[src/rtl/uart_rx_ctrl.sv]
// uart_rx_ctrl: UART receive sequencer.
// Validates the start bit at mid-bit and samples each following bit once per
// bit period, LSB first. It then checks parity and the stop bit, and hands each
// completed frame to a one-entry valid/ready holding register with error flags.
module uart_rx_ctrl #(
  parameter int OVERSAMPLE = 16,
  parameter int DATA_BITS  = 8,
  parameter bit PARITY_EN  = 1'b1,
  parameter bit PARITY_ODD = 1'b0
) (
  input  logic                 clock,
  input  logic                 reset,
  input  logic                 baud_tick,
  input  logic                 rx_in,
  output logic [DATA_BITS-1:0] rx_data,
  output logic                 rx_valid,
  input  logic                 rx_ready,
  output logic                 parity_error,
  output logic                 framing_error,
  output logic                 overrun_error,
  output logic                 busy
);

  localparam int             SW       = $clog2(OVERSAMPLE);
  localparam logic [SW-1:0]  S_MID    = SW'(OVERSAMPLE / 2 - 1);
  localparam logic [SW-1:0]  S_LAST   = SW'(OVERSAMPLE - 1);
  localparam logic [2:0]     LAST_BIT = 3'(DATA_BITS - 1);

  typedef enum logic [2:0] {
    S_IDLE,
    S_START,
    S_DATA,
    S_PARITY,
    S_STOP,
    S_RECOVER
  } state_t;

  state_t               r_state;
  state_t               w_next;
  logic [SW-1:0]        r_s_cnt;
  logic [2:0]           r_b_cnt;
  logic [DATA_BITS-1:0] r_shift;
  logic                 r_perr;

  logic [DATA_BITS-1:0] r_rx_data;
  logic                 r_rx_valid;
  logic                 r_parity_error;
  logic                 r_framing_error;
  logic                 r_overrun_error;

  logic                 w_busy;
  logic                 w_mid;       // start-bit midpoint tick
  logic                 w_sample;    // mid-bit sample tick in DATA/PARITY/STOP
  logic                 w_data_smp;
  logic                 w_par_smp;
  logic                 w_stop_smp;
  logic                 w_load;
  logic                 w_drop;

  // State register.
  always_ff @(posedge clock) begin
    if (reset) r_state <= S_IDLE;
    else       r_state <= w_next;
  end

  // Next-state logic; every transition is gated by baud_tick.
  always_comb begin
    w_next = r_state;
    if (baud_tick) begin
      unique case (r_state)
        S_IDLE:    if (!rx_in) w_next = S_START;
        S_START:   if (r_s_cnt == S_MID) w_next = rx_in ? S_IDLE : S_DATA;
        S_DATA:    if (r_s_cnt == S_LAST && r_b_cnt == LAST_BIT)
                     w_next = PARITY_EN ? S_PARITY : S_STOP;
        S_PARITY:  if (r_s_cnt == S_LAST) w_next = S_STOP;
        S_STOP:    if (r_s_cnt == S_LAST) w_next = rx_in ? S_IDLE : S_RECOVER;
        S_RECOVER: if (rx_in) w_next = S_IDLE;
        default:   w_next = S_IDLE;
      endcase
    end
  end

  // Decoded strobes for the datapath and the busy output.
  always_comb begin
    w_busy     = (r_state != S_IDLE);
    w_mid      = baud_tick && (r_state == S_START) && (r_s_cnt == S_MID);
    w_sample   = baud_tick && (r_s_cnt == S_LAST) &&
                 ((r_state == S_DATA) || (r_state == S_PARITY) || (r_state == S_STOP));
    w_data_smp = w_sample && (r_state == S_DATA);
    w_par_smp  = w_sample && (r_state == S_PARITY);
    w_stop_smp = w_sample && (r_state == S_STOP);
    w_load     = w_stop_smp && (!r_rx_valid || rx_ready);
    w_drop     = w_stop_smp && r_rx_valid && !rx_ready;
  end

  // Sample and bit counters; they restart at every sample point and idle at zero.
  always_ff @(posedge clock) begin
    if (reset) begin
      r_s_cnt <= '0;
      r_b_cnt <= '0;
    end else if (baud_tick) begin
      if (!w_busy || r_state == S_RECOVER || w_mid || w_sample) r_s_cnt <= '0;
      else                                                      r_s_cnt <= r_s_cnt + 1'b1;
      if (w_mid)           r_b_cnt <= '0;
      else if (w_data_smp) r_b_cnt <= r_b_cnt + 1'b1;
    end
  end

  // Shift data in LSB first (after DATA_BITS right shifts bit 0 sits at the LSB)
  // and evaluate parity against the data collected so far.
  always_ff @(posedge clock) begin
    if (reset) begin
      r_shift <= '0;
      r_perr  <= 1'b0;
    end else begin
      if (w_mid)      r_perr  <= 1'b0;
      if (w_data_smp) r_shift <= {rx_in, r_shift[DATA_BITS-1:1]};
      if (w_par_smp)  r_perr  <= (((^r_shift) ^ rx_in) != PARITY_ODD);
    end
  end

  // Holding register: load on the stop sample unless full and not being drained.
  always_ff @(posedge clock) begin
    if (reset) begin
      r_rx_data       <= '0;
      r_rx_valid      <= 1'b0;
      r_parity_error  <= 1'b0;
      r_framing_error <= 1'b0;
      r_overrun_error <= 1'b0;
    end else begin
      r_overrun_error <= w_drop;
      if (w_load) begin
        r_rx_data       <= r_shift;
        r_parity_error  <= r_perr;
        r_framing_error <= !rx_in;
        r_rx_valid      <= 1'b1;
      end else if (r_rx_valid && rx_ready) begin
        r_rx_valid      <= 1'b0;
      end
    end
  end

  assign rx_data       = r_rx_data;
  assign rx_valid      = r_rx_valid;
  assign parity_error  = r_parity_error;
  assign framing_error = r_framing_error;
  assign overrun_error = r_overrun_error;
  assign busy          = w_busy;

endmodule
[config.mk]
export PLATFORM = asap7
export DESIGN_NAME = uart_rx_ctrl
export DESIGN_NICKNAME = d
export VERILOG_FILES = /design/src/rtl/uart_rx_ctrl.sv
export SDC_FILE = /design/constraint.sdc
export NUM_CORES = 1
export LEC_CHECK = 0
export ABC_AREA = 1
export BUFFER_PORTS_ARGS = -buffer_cell BUFx4_ASAP7_75t_R
export CORE_MARGIN = 3
export CORE_UTILIZATION = 64
export CORNER = WC
export DETAILED_ROUTE_END_ITERATION = 6
export PLACE_DENSITY = 0.92
export SYNTH_ARGS = -nofsm -noshare
export SYNTH_HDL_FRONTEND = slang
export SYNTH_SLANG_ARGS = --single-unit
[constraint.sdc]
# times in ps, capacitances in fF
create_clock -name clock -period 1042 [get_ports clock]
set_input_delay 208.4 -clock clock [delete_from_list [all_inputs] [get_ports clock]]
set_output_delay 208.4 -clock clock [all_outputs]
set_load 1 [all_outputs]
==> metrics.txt, run 1 <==
Pwr per Cell Area 1600 nW/um^2; Post-Syn Instances 216; first-pass GRT wire length 717 um; Overall Global Routing Usage 3.37%; final core utilization 76.0%; cell chain of the critical path AND2x2 > NAND2x2 > BUFx4; Slew headroom 49.0%; final worst path period share 51.2%; yosys warns 1; Post-CTS Setup Bufs 0; share of cells above drive strength 1 23.1%; first drt pass iteration count 2; # setup viols final 0; CTS Buf Count 5; Final #Nets 238; worst slew pin tran 163 ps; row cnt 23; Slowest cell on crit path DFFHQNx1; vias in the first global route 1,593; sequential share of the synthesized area 32.5%; Leak 386 nW; crit path time final 534 ps; Final GP Congestion 0.490; clock power share 32.8%; CP arrival 326 ps; Post-Syn Nets 221; dpl hpwl 331 um; CTS sink cnt 31; Remaining DRCs 0; WL/cell 1.48 um; worst setup margin 508 ps; CP delay by family, top flip-flops; Initial Util 68.6%; distinct cell type count after synthesis 25; RSZ-0062 raised after global routing false; hold buffer count at cts 0; maximum vdd drop 0.641 mV; Ports 18; Net Switching 12.2 uW; max-cap violations 0; Crit Path Class reg -> out; I/O Buffers 17; die area 159 sq um; clock slew at reported path FFs 45 ps; die height 12.6 um; Reg2Reg Depth 7; Root Buffer BUFx2; Hold WC Path Type reg -> reg; P&R area growth vs syn 10.8%; Mapped Avg Cell Area 0.129 sq um; delay of the slowest critical-path stage 122 ps; Avg Vias per Cell 6.01; Total Power Consumption 49.3 uW; gr ovfl total 0; Initial DRC Count 41; Reg power frac 57.3%; CP bufs+invs 1; post-synthesis cell area 27.8 sq um; DR vias 1,682; CP required 834 ps; worst hold path depth 1; Core Area 40.6 sq um; Setup Skew 7.29 ps; Max Fclk 1870 MHz; post-cts gate resize count 0; clock buffer depth 2; Internal Power 36.7 uW; CP Launch Type flip-flop; worst skew pair latency 75 ps; die width 12.6 um; Worst setup EP type primary output; Synth Register Bits 31; htree depth 2; final setup TNS 0 ps; CP Depth 3; CTS tree done; worst-path fanout max 5; Comb pwr share 9.9%; Sw Ratio 24.7%; n_diodes 0; final WL 414 um; Pins Over Slew Limit 0; antenna viol nets, final 0; pin count of the biggest net entering global routing 27; Post-Place Worst Slack 480 ps; status finished, final reports clean; Final Hold Viols 0; WHS 87.5 ps
[Yosys cell counts]
cell | number | area [sq um]
AOI211x1 | 8 | 1.40
NAND2x1 | 14 | 1.22
AND3x1 | 6 | 0.525
OAI21x1 | 8 | 0.933
NOR3x1 | 1 | 0.160
OA21x2 | 3 | 0.306
AOI21x1 | 18 | 2.10
NOR2x2 | 3 | 0.437
NAND3x1 | 16 | 2.57
AND2x2 | 3 | 0.262
DFFHQNx1 | 31 | 9.04
OR2x2 | 1 | 0.0875
INVx2 | 1 | 0.0583
AND4x1 | 2 | 0.204
XOR2x2 | 6 | 0.962
BUFx3 | 1 | 0.0875
INVx1 | 36 | 1.57
XNOR2x2 | 5 | 0.802
NAND2x2 | 3 | 0.437
BUFx2 | 5 | 0.365
NOR2x1 | 24 | 2.10
BUFx6f | 3 | 0.437
NAND3x2 | 1 | 0.292
AO21x1 | 16 | 1.40
INVx3 | 1 | 0.0729
[placed cells by master (no fill, tap or decap)]
| cell type | instances |
|---|---|
| AOI211x1 | 8 |
| NAND3x1 | 16 |
| BUFx4f | 2 |
| AND2x2 | 3 |
| AO21x1 | 16 |
| XOR2x2 | 6 |
| DFFHQNx1 | 31 |
| AOI21x1 | 18 |
| BUFx2 | 8 |
| INVx1 | 36 |
| XNOR2x2 | 5 |
| AND3x1 | 6 |
| NOR2x1 | 24 |
| NOR2x2 | 3 |
| INVx2 | 1 |
| NOR3x1 | 1 |
| OAI21x1 | 8 |
| NAND3x2 | 1 |
| OR2x2 | 1 |
| INVx3 | 1 |
| NAND2x1 | 14 |
| NAND2x2 | 3 |
| OA21x2 | 3 |
| BUFx4 | 17 |
| AND4x1 | 2 |
[area by class of cell]
cell class                      count  area [sq um]
Tap cell                           46          1.34
Fill cell                         193          9.74
Inverter                           38          1.71
Multi-Input combinational cell    138          16.2
Sequential cell                    31          9.04
Timing Repair Buffer               19          1.88
Clock buffer                        8         0.671
[sequential cells by signal (all words and copies together), names as in the netlist]
| name | flops |
|---|---|
| r_s_cnt | 4 |
| rx_valid | 1 |
| parity_error | 1 |
| overrun_error | 1 |
| r_state | 3 |
| rx_data | 8 |
| framing_error | 1 |
| r_b_cnt | 3 |
| r_shift | 8 |
| r_perr | 1 |
[per-stage QoR]
step	cell area, sq um	std cells
after floorplan	27.8	216
after global placement	30.2	272
after detailed placement	30.2	272
after CTS	30.8	280
after global routing	30.8	280
final	30.8	280
[path summary, 6_finish.rpt]
kind,startpoint,slack [ps],endpoint
max,r_state[2],508,busy
min,r_shift[7],87,r_shift[6]
max reg2reg,r_state[2],558,r_shift[4]
min reg2reg,r_shift[7],87,r_shift[6]
[power by group through the flow]
stage	sequential (mW)	combinational, mW	clock (mW)
after floorplan	0.0294	0.00399	0
after global placement	0.0294	0.00485	0
after detailed placement	0.0294	0.00488	0
after CTS	0.0282	0.00489	0.0165
after global routing	0.0282	0.00511	0.0175
final	0.0282	0.00486	0.0162
[per-layer routing]
| metal | wire, um | GRT usage [%] |
|---|---|---|
| M5 | 14 | 1.30 |
| M4 | 29 | 1.23 |
| M3 | 186 | 5.96 |
| M2 | 183 | 7.95 |
| M6 | 0 | 0 |
| M7 | 0 | 0 |
[worst reg2reg max path: cells and delay by family (launching register included)]
kind / cells / stage delay [ps]
flops: 1 / 122
buf+inv: 2 / 133
simple gates: 3 / 127
compound gates: 2 / 77
[logic make-up after synthesis]
kind of cell	Yosys count	synth area share, %
DFF	31	32.5
AOI/OAI and AO/OA	53	22.1
buffers and inverters	47	9.32
and+or+nand+nor	74	29.8
xor gates and xnor gates	11	6.34
Power figures use the tool's default switching activity.
==> inputs of run 2 (changes only) <==
--- a/config.mk
+++ b/config.mk
@@ -8,10 +8,10 @@
 export ABC_AREA = 1
 export BUFFER_PORTS_ARGS = -buffer_cell BUFx4_ASAP7_75t_R
 export CORE_MARGIN = 3
-export CORE_UTILIZATION = 64
+export CORE_UTILIZATION = 60
 export CORNER = WC
 export DETAILED_ROUTE_END_ITERATION = 6
-export PLACE_DENSITY = 0.92
+export PLACE_DENSITY = 0.88
 export SYNTH_ARGS = -nofsm -noshare
 export SYNTH_HDL_FRONTEND = slang
 export SYNTH_SLANG_ARGS = --single-unit
==> constraint.sdc (replaced) <==
# times in ps, capacitances in fF
create_clock -name clock -period 520 [get_ports clock]
set_input_delay 104 -clock clock [delete_from_list [all_inputs] [get_ports clock]]
set_output_delay 104 -clock clock [all_outputs]
set_load 1 [all_outputs]
==> metrics.txt, run 2 (same netlist as run 1, synthesis figures left out) <==
dpl hpwl 329 um; Net Switching 26.1 uW; Reg power frac 49.7%; # setup viols final 0; CTS Buf Count 5; antenna viol nets, final 0; Pins Over Slew Limit 0; GR Util M4 1.26%; die width 12.8 um; Worst Hold End overrun_error; final WL 422 um; P&R area growth vs syn 12.6%; final setup TNS 0 ps; Crit Path Class reg -> reg; post-cts gate resize count 0; Post-CTS Setup Bufs 0; status finished, final reports clean; gr ovfl total 0; Avg Vias per Cell 5.86; max-cap violations 0; hold_sp rx_ready; row cnt 24; worst-path fanout max 22; clock power share 42.0%; worst hold path depth 3; first-pass GRT wire length 713 um; clock slew at reported path FFs 49 ps; commonest non-fill, non-tap cell in the layout INVx1; Comb pwr share 8.4%; Worst setup EP type flip-flop; Hold WC Path Type in -> reg; Initial DRC Count 40; Final Hold Viols 0; most frequent cells in the layout INVx1 (36), DFFHQNx1 (31), NOR2x1 (24); htree depth 2; final worst path period share 87.5%; Ports 18; final core utilization 71.7%; RR Startpoint r_state[1]; crit path time final 455 ps; r2r setup slk 65 ps; WL/cell 1.50 um; Initial Util 63.6%; vias in the first global route 1,561; I/O Buffers 17; Overall Global Routing Usage 3.31%; Slew headroom 49.4%; Finished Cell Area 31.3 sq um; GR Util M3 6.28%; Final #Nets 238; area of the multi-input gates 16.2 sq um; CTS sink cnt 31; Setup Skew 7.25 ps; die height 12.8 um; share of cells above drive strength 1 23.1%; CTS tree done; reg2reg end rx_data[2]; maximum vdd drop 1.52 mV; CP Launch Type flip-flop; Root Buffer BUFx2; Max Fclk 2200 MHz; Leak 399 nW; worst slew pin tran 162 ps; die area 164 sq um; CP arrival 507 ps; first drt pass iteration count 3; hold buffer count at cts 0; clock buffer depth 2; grt peak-use layer M2; CP required 572 ps; Reg2Reg Depth 7; Internal Power 87.2 uW; RSZ-0062 raised after global routing false; Core Area 43.7 sq um; Pwr per Cell Area 3630 nW/um^2; register area 9.04 sq um; DR vias 1,653; Sw Ratio 22.9%; n_diodes 0; worst skew pair latency 76 ps; Post-DP Area 30.3 sq um; pin count of the biggest net entering global routing 27; Fill cells 211; GR Layer Usage M2 7.45%; Remaining DRCs 0; Final GP Congestion 0.498
run 2: cell types whose count changed in the layout (fill, tap and decap cells not counted):
| cell | previous run | this run |
|---|---|---|
| BUFx3 | 0 | 1 |
| BUFx6f | 0 | 1 |
| BUFx2 | 8 | 5 |
| BUFx24 | 0 | 1 |
run 2: critical path: stages (launching register included):
cell and delay, ps:
DFFHQNx1 134, INVx3 37, NAND2x2 35, AOI21x1 42, NAND2x2 36, NOR2x2 70, AO21x1 56, AOI21x1 19
run 2: metal layers:
metal	up-vias	routed length (um)	share of wire (%)
M1	722	-	-
M2	875	181	43
M3	41	203	48
M4	15	24	5.7
M5	0	11	2.6
M6	0	0	0
M7	-	0	0
run 2: worst max path at each step:
stage,from,end,cells after the start
floorplan,r_state[1],rx_data[7],8
global placement,r_state[1],rx_data[2],7
detailed placement,r_state[1],rx_data[3],7
CTS,r_state[1],rx_data[3],7
global route,r_state[1],rx_data[7],7
finish,r_state[1],rx_data[2],7
run 2: final cells by class:
cell class | count | share of cell area, %
sequential | 31 | 28.8
inverter | 38 | 5.44
tap | 48 | 4.47
timing repair buffer | 19 | 6.28
clock buffer | 8 | 3.30
multi-input combinational | 138 | 51.7
run 2: stage by stage:
stage	setup WS (ps)	total power [mW]	hold slack (ps)	cells
floorplan	117	0.0666	91.0	216
global placement	81.4	0.0684	93.2	274
detailed placement	72.1	0.0685	95.2	274
CTS	65.2	0.114	67.7	282
global route	46.7	0.116	64.7	282
finish	64.8	0.114	69.1	282
run 2: power by group through the flow:
stage	Sequential (mW)	Clock [mW]	Combinational, mW
final	0.0565	0.0477	0.00949
after floorplan	0.0588	0	0.00774
after CTS	0.0565	0.0483	0.00955
after global placement	0.0589	0	0.00951
after global routing	0.0565	0.0501	0.00988
after detailed placement	0.0589	0	0.00953
==> inputs of run 3 (changes only) <==
--- a/config.mk
+++ b/config.mk
@@ -8,10 +8,10 @@
 export ABC_AREA = 1
 export BUFFER_PORTS_ARGS = -buffer_cell BUFx4_ASAP7_75t_R
 export CORE_MARGIN = 3
-export CORE_UTILIZATION = 60
+export CORE_UTILIZATION = 34
 export CORNER = WC
 export DETAILED_ROUTE_END_ITERATION = 6
-export PLACE_DENSITY = 0.88
+export PLACE_DENSITY = 0.58
 export SYNTH_ARGS = -nofsm -noshare
 export SYNTH_HDL_FRONTEND = slang
 export SYNTH_SLANG_ARGS = --single-unit
==> metrics.txt, run 3 (same netlist as run 1, synthesis figures left out) <==
final cell count without fillers 298; status finished, final reports clean; crit path time final 461 ps; CTS sink cnt 31; Remaining DRCs 0; share of cells above drive strength 1 23.1%; Slowest cell on crit path DFFHQNx1; clock power share 33.6%; Fill cells 387; final worst path period share 88.7%; die area 226 sq um; Comb pwr share 9.6%; first-pass GRT wire length 723 um; routed length on M2 220 um; delay of the slowest critical-path stage 134 ps; Pwr per Cell Area 3170 nW/um^2; I/O Buffers 17; Slew headroom 49.8%; n_diodes 0; hold buffer count at cts 0; CTS tree done; DR vias 1,624; Ports 18; CP delay by family, top simple AND/OR/NAND/NOR gates; worst slew pin tran 161 ps; Sw Ratio 25.6%; final WL 442 um; antenna viol nets, final 0; gr ovfl total 0; area of the multi-input gates 16.2 sq um; RSZ-0062 raised after global routing false; Final Hold Viols 0; row cnt 32; dpl cells 290; register area 9.04 sq um; Hold WC Path Type in -> reg; Final GP Congestion 0.531; Avg Vias per Cell 5.45; Post-CTS Setup Bufs 0; WHS 71.9 ps; vias in the first global route 1,516; CP arrival 512 ps; pin count of the biggest net entering global routing 27; maximum vdd drop 0.950 mV; max-cap violations 0; cell chain of the critical path INVx3 > NAND2x2 > AOI21x1 > NAND2x2 > NOR2x2 > AO21x1 > AOI21x1; P&R area growth vs syn 12.7%; most frequent cells in the layout INVx1 (36), DFFHQNx1 (31), NOR2x1 (24); CTS Buf Count 5; WL/cell 1.48 um; post-cts gate resize count 0; M3 WL 187 um; htree depth 2; Pins Over Slew Limit 0; Internal Power 73.6 uW; Root Buffer BUFx2; worst skew pair latency 75 ps; Setup Skew 7.16 ps; CP required 571 ps; clock slew at reported path FFs 48 ps; Overall Global Routing Usage 2.45%; Reg power frac 56.8%; final setup TNS 0 ps; Crit Path Class reg -> reg; die width 15.0 um; die height 15.0 um; Net Switching 25.5 uW; worst-path fanout max 22; Worst setup EP type flip-flop; CP bufs+invs 1; CP Launch Type flip-flop; Leak 387 nW; first drt pass iteration count 2; commonest non-fill, non-tap cell in the layout INVx1; DR WL M4 15 um; clock buffer depth 2; Final #Nets 238; dpl hpwl 334 um; Initial DRC Count 36; Max Fclk 2170 MHz; Core Area 77.9 sq um; # setup viols final 0; Initial Util 35.7%
run 3: cell types whose count changed in the layout (fill, tap and decap cells not counted):
cell,delta
BUFx6f,-1
BUFx2,+2
BUFx24,-1
run 3: layout make-up:
cell class	count	area share, %
Multi-Input combinational cell	138	51.6
Sequential cell	31	28.8
Clock buffer	8	2.14
Inverter	38	5.44
Tap cell	64	5.95
Timing Repair Buffer	19	6.04
run 3: layer usage:
layer	track usage, %	part of all wire (%)	vias up
M4	0.707	3.4	14
M7	0	0	-
M1	-	-	722
M3	4.04	42	38
M2	6.15	50	850
M6	0	0	0
M5	1.10	4.1	0
run 3: power groups by stage:
| stage | Clock, mW | Sequential, mW | Combinational (mW) |
|---|---|---|---|
| 6_report | 0.0334 | 0.0565 | 0.00958 |
| 5_1_grt | 0.0360 | 0.0565 | 0.0101 |
| 4_1_cts | 0.0343 | 0.0565 | 0.00968 |
| 3_5_place_dp | 0 | 0.0589 | 0.00966 |
| 3_3_place_gp | 0 | 0.0589 | 0.00967 |
| 2_1_floorplan | 0 | 0.0588 | 0.00774 |
run 3: path summary, 6_finish.rpt:
path,start,cells after the start,slack [ps],end
hold reg to reg,r_shift[7],1,89,r_shift[6]
hold / removal,rx_ready,3,72,overrun_error
setup / recovery,r_state[1],7,59,rx_data[5]
setup reg to reg,r_state[1],7,59,rx_data[5]
run 3: stage by stage:
| stage | utilization, % | power (mW) | area [sq um] | worst slack [ps] |
|---|---|---|---|---|
| finish | 40.3 | 0.0995 | 31.4 | 58.9 |
| global placement | 39.4 | 0.0686 | 30.7 | 78.4 |
| global route | 40.3 | 0.103 | 31.4 | 39.4 |
| floorplan | - | 0.0666 | 27.8 | 117 |
| detailed placement | 39.4 | 0.0686 | 30.7 | 69.5 |
| CTS | 40.3 | 0.101 | 31.4 | 59.0 |
run 3: tightest hold or removal path: cells and delay by family:
family        cells  cell delay (ps)
simple gates      2               42
buf+inv           1               27
